**config.mk**
```make
export PLATFORM = ihp-sg13g2
export DESIGN_NAME = param_serial_subtractor
export DESIGN_NICKNAME = d
export VERILOG_FILES = /design/src/rtl/param_serial_subtractor.sv
export SDC_FILE = /design/constraint.sdc
export NUM_CORES = 1
export LEC_CHECK = 0
export ABC_CLOCK_PERIOD_IN_PS = 1920
export BUFFER_PORTS_ARGS = -buffer_cell sg13g2_buf_2
export CORE_MARGIN = 20
export CORE_UTILIZATION = 49
export DETAILED_ROUTE_END_ITERATION = 16
export PLACE_DENSITY = 0.76
export SLEW_MARGIN = 20
export SYNTH_ARGS = -nofsm -noshare
export SYNTH_HDL_FRONTEND = slang
export SYNTH_SLANG_ARGS = --single-unit
```
**constraint.sdc**
```tcl
create_clock -name clk -period 1.92 [get_ports clk]
set_input_delay 0.384 -clock clk [delete_from_list [all_inputs] [get_ports clk]]
set_output_delay 0.384 -clock clk [all_outputs]
set_load 0.05 [all_outputs]
```
**src/rtl/param_serial_subtractor.sv**
```systemverilog
// Bit-serial A - B subtractor, one bit per clock LSB first, start/busy/done handshake.
// Optional SERIAL_SUB_SIGNED_OVF_EN adds a signed-overflow output (ovf).
module param_serial_subtractor #(
  parameter int unsigned WIDTH = 8
) (
  input  logic             clk,
  input  logic             rst_n,
  input  logic             start,
  input  logic [WIDTH-1:0] A,
  input  logic [WIDTH-1:0] B,
  output logic             busy,
  output logic             done,
  output logic [WIDTH:0]   result,
  output logic             borrow
`ifdef SERIAL_SUB_SIGNED_OVF_EN
  ,
  output logic             ovf
`endif
);

  localparam int unsigned CNT_W = (WIDTH > 1) ? $clog2(WIDTH) : 1;

  typedef enum logic [1:0] {
    S_IDLE  = 2'd0,
    S_SHIFT = 2'd1,
    S_DONE  = 2'd2
  } state_t;

  state_t             state_q, state_d;
  logic [WIDTH-1:0]   a_sr_q, a_sr_d;
  logic [WIDTH-1:0]   b_sr_q, b_sr_d;
  logic [WIDTH-1:0]   acc_q, acc_d;
  logic [CNT_W-1:0]   cnt_q, cnt_d;
  logic               br_q, br_d;
  logic               busy_q, busy_d;
  logic               done_q, done_d;
  logic [WIDTH:0]     result_q, result_d;
  logic               borrow_q, borrow_d;
  logic               diff_bit;
  logic               br_nxt;
`ifdef SERIAL_SUB_SIGNED_OVF_EN
  logic               a_msb_q, a_msb_d;
  logic               b_msb_q, b_msb_d;
  logic               ovf_q, ovf_d;
`endif

  // Full-subtractor cell on the current LSBs
  assign diff_bit = a_sr_q[0] ^ b_sr_q[0] ^ br_q;
  assign br_nxt   = (~a_sr_q[0] & b_sr_q[0]) | (~(a_sr_q[0] ^ b_sr_q[0]) & br_q);

  always_ff @(posedge clk) begin
    if (!rst_n) begin
      state_q  <= S_IDLE;
      a_sr_q   <= '0;
      b_sr_q   <= '0;
      acc_q    <= '0;
      cnt_q    <= '0;
      br_q     <= 1'b0;
      busy_q   <= 1'b0;
      done_q   <= 1'b0;
      result_q <= '0;
      borrow_q <= 1'b0;
`ifdef SERIAL_SUB_SIGNED_OVF_EN
      a_msb_q  <= 1'b0;
      b_msb_q  <= 1'b0;
      ovf_q    <= 1'b0;
`endif
    end else begin
      state_q  <= state_d;
      a_sr_q   <= a_sr_d;
      b_sr_q   <= b_sr_d;
      acc_q    <= acc_d;
      cnt_q    <= cnt_d;
      br_q     <= br_d;
      busy_q   <= busy_d;
      done_q   <= done_d;
      result_q <= result_d;
      borrow_q <= borrow_d;
`ifdef SERIAL_SUB_SIGNED_OVF_EN
      a_msb_q  <= a_msb_d;
      b_msb_q  <= b_msb_d;
      ovf_q    <= ovf_d;
`endif
    end
  end

  always_comb begin
    state_d  = state_q;
    a_sr_d   = a_sr_q;
    b_sr_d   = b_sr_q;
    acc_d    = acc_q;
    cnt_d    = cnt_q;
    br_d     = br_q;
    busy_d   = 1'b0;
    done_d   = 1'b0;
    result_d = result_q;
    borrow_d = borrow_q;
`ifdef SERIAL_SUB_SIGNED_OVF_EN
    a_msb_d  = a_msb_q;
    b_msb_d  = b_msb_q;
    ovf_d    = ovf_q;
`endif
    case (state_q)
      S_IDLE: begin
        if (start) begin
          a_sr_d  = A;
          b_sr_d  = B;
          acc_d   = '0;
          cnt_d   = '0;
          br_d    = 1'b0;
          busy_d  = 1'b1;
          state_d = S_SHIFT;
`ifdef SERIAL_SUB_SIGNED_OVF_EN
          a_msb_d = A[WIDTH-1];
          b_msb_d = B[WIDTH-1];
`endif
        end
      end
      S_SHIFT: begin
        busy_d = 1'b1;
        acc_d  = {diff_bit, acc_q[WIDTH-1:1]};
        a_sr_d = a_sr_q >> 1;
        b_sr_d = b_sr_q >> 1;
        br_d   = br_nxt;
        cnt_d  = cnt_q + CNT_W'(1);
        if (cnt_q == CNT_W'(WIDTH - 1)) begin
          state_d = S_DONE;
        end
      end
      S_DONE: begin
        // Publish the completed difference; done/busy show it the following cycle
        busy_d   = 1'b1;
        done_d   = 1'b1;
        result_d = {br_q, acc_q};
        borrow_d = br_q;
`ifdef SERIAL_SUB_SIGNED_OVF_EN
        ovf_d    = (a_msb_q != b_msb_q) && (acc_q[WIDTH-1] != a_msb_q);
`endif
        state_d  = S_IDLE;
      end
      default: begin
        state_d = S_IDLE;
      end
    endcase
  end

  assign busy   = busy_q;
  assign done   = done_q;
  assign result = result_q;
  assign borrow = borrow_q;
`ifdef SERIAL_SUB_SIGNED_OVF_EN
  assign ovf    = ovf_q;
`endif

endmodule
```
==> impl_summary.log, run 1 <==
[metrics] gr ovfl total: 0
[metrics] well tap count: 0
[metrics] row cnt: 21
[metrics] number of levels the H-tree was split into: 3
[metrics] result of the run: finished, final reports clean
[metrics] yosys warns: 1
[metrics] cell count of the worst hold path: 2
[metrics] Num Clock Sinks: 41
[metrics] DP Area: between 0.004 and 0.005 mm²
[metrics] number of cells on the worst reg-to-reg path: 6
[metrics] transition time at the pin with the least slew margin: 265 ps
[metrics] overall die width: approximately 130 µm
[metrics] most frequent cell after synthesis: sg13g2_dfrbpq_1
[metrics] remaining number of nets flagged by the antenna check after routing: 0
[metrics] Inserted Diodes: 0
[metrics] cell family with the largest share of critical-path delay: buffers and inverters
[metrics] RSZ-0062 raised after global routing: no
[metrics] die boundary height: 126 µm
[metrics] total of buffers placed on input and output ports: 30
[metrics] library cell occupying the most area in the post-synthesis netlist: sg13g2_dfrbpq_1
[metrics] Gate Count Post-Synth: 191
[metrics] routed wire length on Metal3: 2260 µm
[metrics] summed negative setup slack over all endpoints: 0 ps
[metrics] synthesized area per cell: between 15 and 20 µm²
[metrics] Main synth FF type: sg13g2_dfrbpq_1
[metrics] placed wire-length estimate: about 4300 µm
[metrics] uppermost metal layer occupied by signal nets: Metal4
[metrics] initial antenna violation count: 0
[metrics] maximum number of pins on one net before global-route repair: 9
[metrics] number of vias per cell: a little over 5
[metrics] overall via count from detail_route: around 1400
[metrics] Final nets: about 300
[metrics] post-route clock period utilization: between 60% and 70%
[metrics] clock edge transition at the registers on the reported setup and hold paths: approximately 40 ps
[metrics] growth of design area from synthesis to finish: 16.1%
[metrics] final weighted congestion of routability-driven global placement: 0.504
[metrics] mapped cell area: between 0.003 and 0.004 mm²
[metrics] required time at the endpoint of the critical path: approximately 2000 ps
[metrics] highest clock rate: 799 MHz
[metrics] worst-skew pair later-pin latency: approximately 220 ps
[metrics] class of the worst hold path: reg2reg
[metrics] final setup slack of the worst path: 668 ps
[metrics] power density over the cells: ~400 mW/mm²
[metrics] critical path peak fanout: 8
[metrics] Ports: 31
[metrics] hold slack final: a little over 300 ps
[metrics] stages on the worst setup path: 6
[metrics] VDD IR max: roughly 4800 µV
[metrics] total of flip-flops plus latches after synthesis: 41
[metrics] Initial Util: 53.2%
[metrics] proportion of synthesized chip area in sequential cells: between 50% and 60%
[metrics] wire length of the first global-routing pass: slightly above 9000 µm
[metrics] Max-Slew Margin vs Limit: between 80% and 90%
[metrics] DRC violations left: 0
[metrics] Max Cap Violations: 0
[metrics] leading post-synthesis cells by cell area: sg13g2_dfrbpq_1 56%, sg13g2_a21oi_1 7.3%, sg13g2_mux2_1 5.5%
[metrics] fraction of layout instances using a drive strength above 1: ~16%
[metrics] crit-path cells: buf_1 > o21ai_1 > buf_1 > buf_1 > a21oi_1 > a21oi_1
[metrics] hold-fix buffer count after cts: 0
[metrics] CP Launch Type: register
[metrics] Bufs and invs on worst path: 3
[metrics] Max stage delay on crit path: 260 ps
[metrics] cts bufs inserted: 9
[metrics] number of buffers inserted to repair setup after CTS: 0
[metrics] final hold viol count: 0
[metrics] crit path DAT: between 1000 and 1500 ps
[metrics] design area: approximately 0.0042 mm²
[metrics] floorplan core area: ~0.0068 mm²
[metrics] Most common cell on crit path: sg13g2_buf_1
[metrics] final worst clock skew: 3.37 ps
[metrics] distinct cell type count of the synthesized netlist: 27
[metrics] layout filler cell count: about 370
[metrics] kind of end point of the critical path: register
[metrics] total detailed-routing wirelength: 5410 µm
[metrics] Placement Setup Slack: just under 600 ps
[metrics] full die area: 0.0158 mm²
[metrics] portion of synthesized cell area occupied by the leading cell type: a little under three fifths
[metrics] Worst Setup Path Type: reg2reg
[metrics] Total GRT Usage: under 10%
[metrics] max-slew violation count: 0
[metrics] Critical-path top delay cell: sg13g2_o21ai_1
[metrics] worst-case clock buffer depth: 2
[metrics] number of endpoints failing setup at the final stage: 0
[metrics] 1st-iter DRT viols: 66
[metrics] first drt pass iteration count: 4
[metrics] Metal4 routed wirelength: approximately 84 µm
[metrics] number of resized instances in the post-cts repair step: 0
[metrics] utilization after layout: between 60% and 70%
[metrics] wire length the detailed router placed on Metal2: 3070 µm
[metrics] TritonCTS clock tree: done
[metrics] most used standard cells in the synthesized netlist: 41 x sg13g2_dfrbpq_1, 29 x sg13g2_a21oi_1, 19 x sg13g2_o21ai_1, 16 x sg13g2_nand2_1, 12 x sg13g2_and2_1
[metrics] average wire per standard cell: about 19 µm
[metrics] final critical path time including I/O delays and setup: about 1300 ps
[metrics] clock tree root driver cell: sg13g2_buf_4
[metrics] via count of the first global-routing pass: roughly 1500
[metrics] max-fanout violation count: 0
[metrics] cell leakage power: around 180 nW
cell type report:
class / count / area, µm² / area share [%]
Tie cell: 41 / 298 / 7.10
Timing Repair Buffer: 48 / 403 / 9.61
Clock buffer: 9 / 131 / 3.12
Inverter: 4 / 23.6 / 0.563
Multi-Input combinational cell: 129 / 1290 / 30.8
Sequential cell: 41 / 2010 / 47.9
Clock inverter: 7 / 38.1 / 0.909
sequential cells by signal (all words and copies together) (netlist names):
register and cells:
done 1, br_q 1, busy 1, b_sr_q 8
state_q 2, cnt_q 3, result 9, a_sr_q 8
acc_q 8
per-stage QoR:
stage,cells,power [mW]
4_1_cts,279,1.70
3_3_place_gp,263,1.33
2_1_floorplan,231,1.31
3_5_place_dp,263,1.33
5_1_grt,279,1.75
6_report,279,1.69
kinds of logic (layout without fill, tap and decap cells):
| kind of cell | after synthesis | count (layout) | synth area share (%) |
|---|---|---|---|
| AO/OA/AOI/OAI | 60 | 60 | 15.8 |
| AND/OR/NAND/NOR | 55 | 55 | 13.2 |
| flip-flops | 41 | 41 | 55.7 |
| buffers and inverters | 20 | 68 | 8.40 |
| multiplexers | 11 | 11 | 5.53 |
| XOR/XNOR | 3 | 3 | 1.21 |
| other | 1 | 41 | 0.201 |
layout by cell type, fill, tap and decap left out, types with 2 or more instances in the layout:
cell             Yosys  layout
sg13g2_nor3_1        2       2
sg13g2_buf_4         1       9
sg13g2_tiehi         1      41
sg13g2_xnor2_1       3       3
sg13g2_nand2_1      16      16
sg13g2_buf_2         2      30
sg13g2_o21ai_1      19      19
sg13g2_nor2b_1      10      10
sg13g2_and2_1       12      12
sg13g2_nor2_1        5       5
sg13g2_nand3_1       4       4
sg13g2_a21oi_1      29      29
sg13g2_a22oi_1      11      11
sg13g2_dfrbpq_1     41      41
sg13g2_inv_1         3      10
sg13g2_buf_1         5      18
sg13g2_mux2_1       11      11
power by group:
part / internal, mW / total (mW) / switching (mW)
registers: 1.19 / 1.21 / 0.0148
logic: 0.0438 / 0.110 / 0.0660
clock network: 0.183 / 0.374 / 0.191
path summary, 6_finish.rpt:
path / slack (ps) / startpoint / endpoint
worst max-delay path: 670 / state_q[0] / a_sr_q[0]
worst min-delay path: 310 / b_sr_q[7] / b_sr_q[7]
worst max register to register: 670 / state_q[0] / a_sr_q[0]
worst min register to register: 310 / b_sr_q[7] / b_sr_q[7]
worst register-to-register path: cells and delay by family, from the launching register on:
family | cells | stage delay [ps]
compound gates | 3 | 410
flops | 1 | 210
buf+inv | 3 | 520
per-layer routing:
| layer | up-vias | track usage (%) |
|---|---|---|
| Metal5 | - | 0 |
| Metal3 | 21 | 7.75 |
| Metal1 | 818 | - |
| Metal2 | 596 | 13.4 |
| Metal4 | 0 | 0 |
Note: power is estimated with default switching activity, not from simulation.
==> inputs of run 2 (changes only) <==
--- a/config.mk
+++ b/config.mk
@@ -5,7 +5,7 @@
 export SDC_FILE = /design/constraint.sdc
 export NUM_CORES = 1
 export LEC_CHECK = 0
-export ABC_CLOCK_PERIOD_IN_PS = 1920
+export ABC_CLOCK_PERIOD_IN_PS = 1200
 export BUFFER_PORTS_ARGS = -buffer_cell sg13g2_buf_2
 export CORE_MARGIN = 20
 export CORE_UTILIZATION = 49
==> constraint.sdc (replaced) <==
create_clock -name clk -period 1.2 [get_ports clk]
set_input_delay 0.24 -clock clk [delete_from_list [all_inputs] [get_ports clk]]
set_output_delay 0.24 -clock clk [all_outputs]
set_load 0.05 [all_outputs]
==> impl_summary.log, run 2 (synthesized netlist as in run 1, its figures left out) <==
[metrics] result of the run: finished, final reports clean
[metrics] average wire per standard cell: about 19 µm
[metrics] required time at the endpoint of the critical path: between 1000 and 1500 ps
[metrics] total of buffers placed on input and output ports: 30
[metrics] flip-flop count of the largest register after layout: 9
[metrics] total detailed-routing wirelength: approximately 5500 µm
[metrics] Inserted Diodes: 0
[metrics] routed wire length on Metal3: 2400 µm
[metrics] Placement Setup Slack: 204 ps
[metrics] final hold viol count: 0
[metrics] CP Launch Type: register
[metrics] overall via count from detail_route: approximately 1500
[metrics] crit path DAT: between 1000 and 1500 ps
[metrics] Ports: 31
[metrics] number of resized instances in the post-cts repair step: 0
[metrics] Max Cap Violations: 0
[metrics] kind of end point of the critical path: register
[metrics] final worst clock skew: ~3.9 ps
[metrics] maximum number of pins on one net before global-route repair: 9
[metrics] RSZ-0062 raised after global routing: no
[metrics] remaining number of nets flagged by the antenna check after routing: 0
[metrics] Total GRT Usage: between 5 and 6%
[metrics] wire length the detailed router placed on Metal2: 2990 µm
[metrics] VDD IR max: 10100 µV
[metrics] final setup slack of the worst path: 222 ps
[metrics] worst-case clock buffer depth: 2
[metrics] full die area: roughly 0.016 mm²
[metrics] clock edge transition at the registers on the reported setup and hold paths: 50 ps
[metrics] die boundary height: around 130 µm
[metrics] cts bufs inserted: 9
[metrics] transition time at the pin with the least slew margin: 164 ps
[metrics] hold-fix buffer count after cts: 0
[metrics] overall die width: between 100 and 150 µm
[metrics] placed wire-length estimate: 4340 µm
[metrics] summed negative setup slack over all endpoints: 0 ps
[metrics] 1st-iter DRT viols: 37
[metrics] initial antenna violation count: 0
[metrics] number of vias per cell: 5.21
[metrics] final critical path time including I/O delays and setup: a little under 1000 ps
[metrics] first drt pass iteration count: 4
[metrics] area taken by flip-flops and latches: 0.00201 mm²
[metrics] Initial Util: a little over half
[metrics] via count of the first global-routing pass: approximately 1500
[metrics] critical path peak fanout: 7
[metrics] Metal4 routed wirelength: about 70 µm
[metrics] Worst Setup Path Type: reg2reg
[metrics] Num Clock Sinks: 41
[metrics] floorplan core area: between 0.006 and 0.007 mm²
[metrics] power density over the cells: ~640 mW/mm²
[metrics] Max-Slew Margin vs Limit: ~93%
[metrics] highest clock rate: 1020 MHz
[metrics] final weighted congestion of routability-driven global placement: 0.500
[metrics] clock tree root driver cell: sg13g2_buf_4
[metrics] area of combinational cells with multiple inputs: 0.00129 mm²
[metrics] post-route clock period utilization: 81.5%
[metrics] cell leakage power: 178 nW
[metrics] DRC violations left: 0
[metrics] number of levels the H-tree was split into: 3
[metrics] wire length of the first global-routing pass: roughly 8900 µm
[metrics] worst-skew pair later-pin latency: roughly 230 ps
[metrics] layout filler cell count: approximately 370
[metrics] most frequent cells in the layout: 41 x sg13g2_dfrbpq_1, 41 x sg13g2_tiehi, 33 x sg13g2_buf_2
[metrics] fraction of layout instances using a drive strength above 1: 17.0%
[metrics] growth of design area from synthesis to finish: 17.3%
[metrics] gr ovfl total: 0
[metrics] number of buffers inserted to repair setup after CTS: 0
[metrics] number of endpoints failing setup at the final stage: 0
[metrics] max-fanout violation count: 0
[metrics] TritonCTS clock tree: done
[metrics] class of the worst hold path: in2reg
[metrics] row cnt: 21
[metrics] Final nets: ~300
[metrics] max-slew violation count: 0
[metrics] well tap count: 0
## run 2: changes by cell type in the layout (fill, tap and decap cells not counted), sizes merged
| cell | before | now |
|---|---|---|
| buf | 57 | 60 |
## run 2: where the power goes
part | switching, mW | total (mW) | internal, mW
registers | 0.0249 | 1.93 | 1.91
logic | 0.104 | 0.180 | 0.0762
clock network | 0.309 | 0.602 | 0.293
total | 0.438 | 2.71 | 2.28
## run 2: routing by layer
metal   up-vias  part of all wire [%]  global-route usage, %
Metal3       17                    44                   8.17
Metal1      822                     -                      -
Metal5        -                     0                      0
Metal4        0                   1.3                      0
Metal2      631                    55                   13.1
## run 2: per-stage QoR
stage / cell area (µm²) / power [mW] / util [%] / hold slack, ps / std cells
2_1_floorplan: 3900 / 2.10 / - / 277 / 231
3_3_place_gp: 4070 / 2.13 / 60.0 / 298 / 266
3_5_place_dp: 4070 / 2.13 / 60.0 / 300 / 266
4_1_cts: 4230 / 2.73 / 62.4 / 171 / 282
5_1_grt: 4230 / 2.81 / 62.4 / 162 / 282
6_report: 4230 / 2.71 / 62.4 / 178 / 282
## run 2: worst max-delay path: stages, from the launching register on
cell             delay (ps)
sg13g2_dfrbpq_1         260
sg13g2_nor2b_2          210
sg13g2_buf_1            170
sg13g2_nor2_1            60
sg13g2_a21oi_1           70
sg13g2_and2_1            90
## run 2: worst paths after layout
path              start  cells past startpoint  slack [ps]        end
max          state_q[0]                      5         220   cnt_q[0]
min                B[2]                      3         180  b_sr_q[2]
max reg2reg  state_q[0]                      5         220   cnt_q[0]
min reg2reg    cnt_q[2]                      2         320   cnt_q[2]
## run 2: layout make-up
| class | count | share of cell area, % |
|---|---|---|
| flip-flops and latches | 41 | 47.4 |
| multi-input cells | 129 | 30.5 |
| repair buffers | 51 | 10.5 |
| tie cells | 41 | 7.03 |
| clock buffers | 9 | 3.08 |
| clock inverters | 7 | 0.900 |
| inverters | 4 | 0.557 |
